## src/rtl/alu_pkg.sv

```systemverilog
// Shared opcode and FSM state types for the handshaked sequential ALU.
package alu_pkg;

    localparam int OP_W = 4;

    typedef enum logic [OP_W-1:0] {
        OP_ADD = 4'd0,
        OP_SUB = 4'd1,
        OP_NOT = 4'd2,
        OP_AND = 4'd3,
        OP_OR  = 4'd4,
        OP_XOR = 4'd5,
        OP_SLT = 4'd6,
        OP_EQ  = 4'd7,
        OP_MUL = 4'd8
    } alu_op_e;

    typedef enum logic [1:0] {
        IDLE = 2'd0,
        BUSY = 2'd1,
        DONE = 2'd2
    } alu_state_e;

endpackage

```

## src/rtl/alu_mul_iter.sv

```systemverilog
// Iterative unsigned shift-add multiplier: one partial product per cycle, WIDTH cycles.
// o_done pulses for one cycle after the last step; o_product holds until the next start.
module alu_mul_iter #(
    parameter int WIDTH = 4
) (
    input  logic               clk,
    input  logic               rst_n,
    input  logic               i_start,
    input  logic [WIDTH-1:0]   i_a,
    input  logic [WIDTH-1:0]   i_b,
    output logic               o_busy,
    output logic               o_done,
    output logic [2*WIDTH-1:0] o_product
);

    localparam int CNT_W = (WIDTH > 2) ? $clog2(WIDTH) : 1;

    logic [2*WIDTH-1:0] r_acc;
    logic [WIDTH-1:0]   r_mcand;
    logic [CNT_W-1:0]   r_cnt;
    logic               r_busy;
    logic               r_done;
    logic [WIDTH:0]     w_sum;

    // Upper half accumulates, lower half holds the remaining multiplier bits.
    assign w_sum = {1'b0, r_acc[2*WIDTH-1:WIDTH]}
                 + (r_acc[0] ? {1'b0, r_mcand} : {(WIDTH+1){1'b0}});

    always_ff @(posedge clk or negedge rst_n) begin
        if (!rst_n) begin
            r_acc   <= '0;
            r_mcand <= '0;
            r_cnt   <= '0;
            r_busy  <= 1'b0;
            r_done  <= 1'b0;
        end else begin
            r_done <= 1'b0;
            if (i_start) begin
                r_acc   <= {{WIDTH{1'b0}}, i_b};
                r_mcand <= i_a;
                r_cnt   <= '0;
                r_busy  <= 1'b1;
            end else if (r_busy) begin
                r_acc <= {w_sum, r_acc[WIDTH-1:1]};
                r_cnt <= r_cnt + 1'b1;
                if (r_cnt == CNT_W'(WIDTH-1)) begin
                    r_busy <= 1'b0;
                    r_done <= 1'b1;
                end
            end
        end
    end

    assign o_busy    = r_busy;
    assign o_done    = r_done;
    assign o_product = r_acc;

endmodule

```

## src/rtl/seq_alu.sv

```systemverilog
// Handshaked WIDTH-bit ALU with registered result and flags.
// Define SEQ_ALU_MUL_EN to build the iterative multiplier for op 8; otherwise op 8 is illegal.
module seq_alu
    import alu_pkg::*;
#(
    parameter int WIDTH = 4
) (
    input  logic             clk,
    input  logic             rst_n,
    input  logic             in_valid,
    output logic             in_ready,
    input  logic [WIDTH-1:0] a,
    input  logic [WIDTH-1:0] b,
    input  logic [3:0]       op,
    output logic             out_valid,
    input  logic             out_ready,
    output logic [WIDTH-1:0] res,
    output logic             car,
    output logic             of,
    output logic             zf,
    output logic             nf,
    output logic             ill
);

    alu_state_e       r_state, w_state_next;
    logic             w_accept, w_is_mul, w_mul_done;
    logic [WIDTH-1:0] r_res, w_res, w_b_eff;
    logic             r_car, r_of, r_zf, r_nf, r_ill;
    logic             w_car, w_of, w_ill, w_cin, w_load;
    logic [WIDTH:0]   w_sum;

    assign in_ready = (r_state == IDLE) | ((r_state == DONE) & out_ready);
    assign w_accept = in_valid & in_ready;

`ifdef SEQ_ALU_MUL_EN
    logic               w_mul_busy;
    logic [2*WIDTH-1:0] w_product;

    assign w_is_mul = (op == OP_MUL);

    alu_mul_iter #(.WIDTH(WIDTH)) u_mul (
        .clk       (clk),
        .rst_n     (rst_n),
        .i_start   (w_accept & w_is_mul & ~w_mul_busy),
        .i_a       (a),
        .i_b       (b),
        .o_busy    (w_mul_busy),
        .o_done    (w_mul_done),
        .o_product (w_product)
    );
`else
    assign w_is_mul   = 1'b0;
    assign w_mul_done = 1'b0;
`endif

    // SUB reuses the adder as a + ~b + 1, so carry=1 means no borrow.
    assign w_cin   = (op == OP_SUB);
    assign w_b_eff = w_cin ? ~b : b;
    assign w_sum   = {1'b0, a} + {1'b0, w_b_eff} + {{WIDTH{1'b0}}, w_cin};

    always_comb begin
        w_res = '0;
        w_car = 1'b0;
        w_of  = 1'b0;
        w_ill = 1'b0;
        if (r_state == BUSY) begin
`ifdef SEQ_ALU_MUL_EN
            w_res = w_product[WIDTH-1:0];
            w_of  = |w_product[2*WIDTH-1:WIDTH];
`endif
        end else begin
            case (op)
                OP_ADD, OP_SUB: begin
                    w_res = w_sum[WIDTH-1:0];
                    w_car = w_sum[WIDTH];
                    w_of  = (a[WIDTH-1] == w_b_eff[WIDTH-1]) & (w_sum[WIDTH-1] != a[WIDTH-1]);
                end
                OP_NOT:  w_res = ~a;
                OP_AND:  w_res = a & b;
                OP_OR:   w_res = a | b;
                OP_XOR:  w_res = a ^ b;
                OP_SLT:  w_res = {{(WIDTH-1){1'b0}}, ($signed(a) < $signed(b))};
                OP_EQ:   w_res = {{(WIDTH-1){1'b0}}, (a == b)};
                default: w_ill = 1'b1;
            endcase
        end
    end

    assign w_load = (w_accept & ~w_is_mul) | ((r_state == BUSY) & w_mul_done);

    always_comb begin
        w_state_next = r_state;
        case (r_state)
            IDLE, DONE: begin
                if (w_accept)
                    w_state_next = w_is_mul ? BUSY : DONE;
                else if ((r_state == DONE) && out_ready)
                    w_state_next = IDLE;
            end
            BUSY: begin
                if (w_mul_done)
                    w_state_next = DONE;
            end
            default: w_state_next = IDLE;
        endcase
    end

    always_ff @(posedge clk or negedge rst_n) begin
        if (!rst_n) begin
            r_state <= IDLE;
            r_res   <= '0;
            r_car   <= 1'b0;
            r_of    <= 1'b0;
            r_zf    <= 1'b0;
            r_nf    <= 1'b0;
            r_ill   <= 1'b0;
        end else begin
            r_state <= w_state_next;
            if (w_load) begin
                r_res <= w_res;
                r_car <= w_car;
                r_of  <= w_of;
                r_zf  <= (w_res == '0);
                r_nf  <= w_res[WIDTH-1];
                r_ill <= w_ill;
            end
        end
    end

    assign out_valid = (r_state == DONE);
    assign res       = r_res;
    assign car       = r_car;
    assign of        = r_of;
    assign zf        = r_zf;
    assign nf        = r_nf;
    assign ill       = r_ill;

endmodule

```

## config.mk

```make
export PLATFORM = asap7
export DESIGN_NAME = seq_alu
export DESIGN_NICKNAME = d
export VERILOG_FILES = /design/src/rtl/alu_pkg.sv /design/src/rtl/alu_mul_iter.sv /design/src/rtl/seq_alu.sv
export SDC_FILE = /design/constraint.sdc
export NUM_CORES = 1
export LEC_CHECK = 0
export BUFFER_PORTS_ARGS = -buffer_cell BUFx2_ASAP7_75t_R
export CAP_MARGIN = 25
export CORE_AREA = 2.5 2.5 7.2 9.6
export CORNER = WC
export DETAILED_ROUTE_END_ITERATION = 6
export DIE_AREA = 0 0 9.7 12.1
export GPL_TIMING_DRIVEN = 0
export PLACE_DENSITY_LB_ADDON = 0.08
export SETUP_SLACK_MARGIN = 15.0
export SYNTH_ARGS = -nofsm -noshare
export SYNTH_HDL_FRONTEND = slang
export SYNTH_SLANG_ARGS = --single-unit
```

## constraint.sdc

```tcl
# times in ps, capacitances in fF
create_clock -name clk -period 1190 [get_ports clk]
set_input_delay 357 -clock clk [delete_from_list [all_inputs] [get_ports clk]]
set_output_delay 357 -clock clk [all_outputs]
set_load 1 [all_outputs]
```

==> impl_metrics.toml, run 1 <==
[status]
status = "finished clean"

[grt]
grt_usage_pct = 3.493
grt_pass1_vias = 1209
grt_pass1_wl_um = 550
overflow = 0
grt_max_degree = 11

[sta]
relSlewSlack_pct = 72.11
setup_ws_ps = 336.7
drv_slew = 0
fin_setup_tns_ps = 0
hold_viol = 0
rsz0062_at_grt = "no"
fin_crit_ps = 853.3
fmax_mhz = 1172
finalCritPeriodShare_pct = 71.71
clock_skew_ps = 2.882
setup_viol = 0
tightest_slew_ps = 89.24

[routing]
drtPass1Iterations = 2
drc = 0
totalWireLength_um = 336
avgRoutedWirePerCell_um = 1.585
dr_wl_m3_um = 180
wl_m2_um = 102
post_drt_via_cell_ratio = 5.816
first_iter_violations = 60
antenna_left = 0
wl_m4_um = 32
highest_layer = "M5"
num_vias = 1233

[place]
gp_congestion = 0.5062
port-buffer-count = 22
dpl-instance-area_sq_um = 18.63
dp.cells = 208
place_ws_ps = 277.3
hpwl_um = 299.1

[logic_synthesis]
syn_area_per_cell_sq_um = 0.1189
synthArstFlopShare_pct = 100.0
ys_seq_elements = 9
synth_top_cell_area_share_pct = 22.41
yosysSeqAreaShare_pct = 22.41
synth_common_cells = "20 x INVx1, 9 x AND3x1, 9 x DFFASRHQNx1, 7 x NAND2x1, 7 x OR3x1"
netlist_area_sq_um = 15.22
synth_cell_type_count = 31
synthTopCellsByArea = "DFFASRHQNx1 22%, INVx1 5.7%, XNOR2x2 5.3%"
post-synth-top-count-cell = "INVx1"
yosysTopAreaCell = "DFFASRHQNx1"
synth_ff_type = "DFFASRHQNx1"
syn_inst = 128
yosys_warnings = 1

[critical_path]
crit_arrival_ps = 903
cp-end-kind = "register"
cp-start-kind = "primary input"
crit_type = "in2reg"
path_max_fanout = 6
cp.required_ps = 1240

[final_layout]
nets = 181
antenna_cells = 0
fill_cells = 185
drive_gt1_share_pct = 42.59
syn_to_final_growth_pct = 24.33
final_cell_area_sq_um = 18.92
register_area_sq_um = 3.412
final_cells = 212
multi_input_area_sq_um = 9.550

[die]
core_area_sq_um = 31.35
start_util_pct = 48.56
placementRows = 25
io_pins = 27
die_h_um = 12.10
die_area_sq_um = 117.4
die_w_um = 9.700

[power]
p_per_area_nw_per_um2 = 1275
total_power_uw = 24.14
power_leakage_nw = 179.5
worst_ir_drop_vdd_mv = 0.4977

[cts]
ctsResizeCount = 0
cts_setup_buffers = 0
cts_made_buffers = 3
h-tree-depth = 1
cts_root_buf = "BUFx2"
clock-sinks = 9
clk_latency_ps = 56
clk_path_buf_depth = 2
cts_tree = "built"
path_clk_slew_ps = 26
holdBufCountCts = 0

[flow_run]
drv_cap = 0

[min_path]
hold_path.class = "reg2reg"
==> routing by layer <==
metal	vias up	track usage, %
M6	0	0
M1	489	-
M4	18	1.877
M3	54	7.834
M5	0	1.792
M7	-	0
M2	672	5.406
==> cells by family (layout without fill, tap and decap cells) <==
| family | after synthesis | in the layout | synth area share, % |
|---|---|---|---|
| DFF | 9 | 9 | 22.41 |
| buffers and inverters | 33 | 59 | 14.56 |
| adders and majority gates | 3 | 3 | 3.544 |
| xor gates and xnor gates | 9 | 9 | 9.483 |
| AOI/OAI and AO/OA | 29 | 29 | 21.46 |
| and+or+nand+nor | 44 | 44 | 28.26 |
| other | 1 | 9 | 0.2874 |
==> cell type report <==
class                           instances  share of cell area, %
Buffer                                 12                  6.703
Clock buffer                            4                  1.541
Inverter                               21                  5.008
Multi-Input combinational cell         85                  50.46
Sequential cell                         9                  18.03
Tap cell                               50                  7.704
Tie cell                                9                  2.080
Timing Repair Buffer                   22                  8.475
==> metrics by stage <==
| stage | util [%] | hold WS, ps |
|---|---|---|
| after floorplan | - | 79.07 |
| after global placement | 59.44 | 81.85 |
| after detailed placement | 59.44 | 82.63 |
| after CTS | 60.37 | 82.13 |
| after global routing | 60.37 | 86.20 |
| final | 60.37 | 81.43 |
==> report_power, final <==
part / leakage [nW] / switching [mW] / total, mW / internal [mW]
logic: 155 / 0.00561 / 0.0121 / 0.00636
clock network: 3.77 / 0.00229 / 0.00493 / 0.00263
registers: 20.9 / 0.000387 / 0.00708 / 0.00667
total: 179 / 0.00829 / 0.0241 / 0.0157
==> layout by cell type, fill, tap and decap left out, types with 6 or more instances in the layout <==
master       synthesis  layout
BUFx2                5      31
OR3x1                7       7
DFFASRHQNx1          9       9
INVx1               20      20
NAND2x1              7       7
OR4x1                6       6
AND3x1               9       9
TIEHIx1              1       9
OA21x2               6       6
AO21x1               6       6
==> path summary, 6_finish.rpt <==
kind                             from  endpoint  slack [ps]  cells past startpoint
hold / removal                    car       car          81                      1
setup / recovery                 b[0]        zf         337                     14
hold reg to reg                   car       car          81                      1
min in group asynchronous       rst_n    res[3]         297                      1
max in group asynchronous       rst_n       ill         873                      1
setup reg to reg           r_state[1]        zf         769                      8
==> critical path, stage by stage <==
cell and delay (ps):
BUFx2 35, INVx1 32, AND3x1 31, AO21x1 37
BUFx6f 29, AO32x1 55, OR2x2 41, BUFx6f 27
FAx1 58, OA21x2 41, OA211x2 56, AND2x2 34
AO32x1 43, BUFx3 27
==> flip-flops by register name, indices dropped and copies added (netlist names) <==
register and count:
car 1, ill 1, of 1, r_state 1
res 4, zf 1
No activity file was read; power rests on OpenSTA's default activity.
==> run 2: changes to the inputs <==
--- a/config.mk
+++ b/config.mk
@@ -7,10 +7,10 @@
 export LEC_CHECK = 0
 export BUFFER_PORTS_ARGS = -buffer_cell BUFx2_ASAP7_75t_R
 export CAP_MARGIN = 25
-export CORE_AREA = 2.5 2.5 7.2 9.6
+export CORE_AREA = 2.5 2.5 7.2 9.7
 export CORNER = WC
 export DETAILED_ROUTE_END_ITERATION = 6
-export DIE_AREA = 0 0 9.7 12.1
+export DIE_AREA = 0 0 9.7 12.2
 export GPL_TIMING_DRIVEN = 0
 export PLACE_DENSITY_LB_ADDON = 0.08
 export SETUP_SLACK_MARGIN = 15.0
==> constraint.sdc (replaced) <==
# times in ps, capacitances in fF
create_clock -name clk -period 760 [get_ports clk]
set_input_delay 228 -clock clk [delete_from_list [all_inputs] [get_ports clk]]
set_output_delay 228 -clock clk [all_outputs]
set_load 1 [all_outputs]
==> impl_metrics.toml, run 2 (synthesized netlist as in run 1, its figures left out) <==
[critical_path]
crit_start = "b[0]"
worstPathCellList = "BUFx2 -> INVx1 -> AND3x1 -> AO21x1 -> BUFx6f -> AO32x1 -> OR2x2 -> BUFx6f -> FAx1 -> OA21x2 -> OA211x2 -> AND2x2 -> AO32x1 -> BUFx3"
cp-start-kind = "primary input"
max_stage_delay_ps = 59
path_max_fanout = 6
crit_type = "in2reg"
path_delay_family = "compound AO/OA/AOI/OAI gates"
cp_num_buf_inv = 5
cp_slowest_cell = "OA211x2"
crit_arrival_ps = 772
cp-end-kind = "register"
reg2reg_from = "r_state[1]"
cp.required_ps = 809

[final_layout]
final_cell_mix = "31 x BUFx2, 20 x INVx1, 9 x AND3x1, 9 x DFFASRHQNx1, 9 x TIEHIx1"
antenna_cells = 0
nets = 181
final_common_cell = "BUFx2"
largest_reg_flops = 4
drive_gt1_share_pct = 43.21
final_cell_area_sq_um = 19.33
syn_to_final_growth_pct = 27.01
fill_cells = 215

[power]
p_comb_share_pct = 50.7
p_per_area_nw_per_um2 = 1976
total_power_uw = 38.19
intPower_uw = 24.95
seqPwrFrac_pct = 29.1
swShare_pct = 34.18
power_leakage_nw = 188.5
clkPwrFrac_pct = 20.2
p_switching_uw = 13.05
worst_ir_drop_vdd_mv = 0.6695

[sta]
hold_viol = 0
setup_viol = 0
tightest_slew_ps = 87.93
rsz0062_at_grt = "no"
fin_setup_tns_ps = 0
relSlewSlack_pct = 72.52
fmax_mhz = 1383
fin_crit_ps = 722.9
drv_slew = 0
holdWs_ps = 82.53
finalCritPeriodShare_pct = 95.12
clock_skew_ps = 3.619
setup_ws_ps = 37.07

[cts]
h-tree-depth = 1
path_clk_slew_ps = 26
clk_path_buf_depth = 2
cts_setup_buffers = 0
cts_tree = "built"
holdBufCountCts = 0
clk_latency_ps = 56
cts_root_buf = "BUFx2"
cts_made_buffers = 3
clock-sinks = 9
ctsResizeCount = 0

[die]
start_util_pct = 48.56
placementRows = 25
die_h_um = 12.20
io_pins = 27
die_area_sq_um = 118.3
die_w_um = 9.700
core_area_sq_um = 31.35

[place]
port-buffer-count = 22
place_ws_ps = -22.60
dpl-instance-area_sq_um = 19.04
hpwl_um = 305.8
gp_congestion = 0.4999

[routing]
drc = 0
avgRoutedWirePerCell_um = 1.613
post_drt_via_cell_ratio = 5.722
antenna_left = 0
drtPass1Iterations = 2
wl_m2_um = 107
dr_wl_m3_um = 179
wl_m4_um = 27
first_iter_violations = 17
num_vias = 1213
totalWireLength_um = 342

[min_path]
hp-start = "car"
hold_path.class = "reg2reg"

[grt]
grt_usage_pct = 3.466
grt_max_degree = 11
grt_pass1_vias = 1210
grt_pass1_wl_um = 538
overflow = 0

[status]
status = "finished clean"

[flow_run]
drv_cap = 0
[run 2: changes by cell type in the layout (fill, tap and decap cells not counted)]
| cell | change |
|---|---|
| BUFx12f | +3 |
| BUFx6f | -3 |
| NAND2x1 | -1 |
| NAND2x2 | +1 |
[run 2: cell type report]
type                    instances  area (sq um)  area share (%)
well taps                      50         1.458           7.541
plain buffers                  12         1.618           8.371
inverters                      21        0.9477           4.902
flip-flops and latches          9         3.412           17.65
clock buffers                   4        0.2916           1.508
multi-input cells              85         9.608           49.70
repair buffers                 22         1.604           8.296
tie cells                       9        0.3937           2.036
[run 2: layer usage]
layer	global-route usage [%]	part of all wire, %
M2	5.477	31
M3	7.733	52
M4	1.625	7.9
M5	1.961	7.9
M6	0	0
M7	0	0
[run 2: worst paths after layout]
path | cells past startpoint | slack [ps] | endpoint
setup / recovery | 14 | 37 | zf
hold / removal | 1 | 83 | car
setup reg to reg | 8 | 334 | zf
hold reg to reg | 1 | 83 | car
max in group asynchronous | 1 | 573 | res[1]
min in group asynchronous | 1 | 168 | ill
[run 2: power by group through the flow]
stage	combinational, mW	sequential [mW]	clock [mW]
2_1_floorplan	0.0147	0.0112	0
3_3_place_gp	0.0193	0.0113	0
3_5_place_dp	0.0196	0.0113	0
4_1_cts	0.0196	0.0111	0.00781
5_1_grt	0.0205	0.0112	0.00829
6_report	0.0194	0.0111	0.00773
[run 2: through the flow]
step | util, % | cells
after global placement | 60.74 | 208
after global routing | 61.67 | 212
after floorplan | - | 136
final | 61.67 | 212
after detailed placement | 60.74 | 208
after CTS | 61.67 | 212
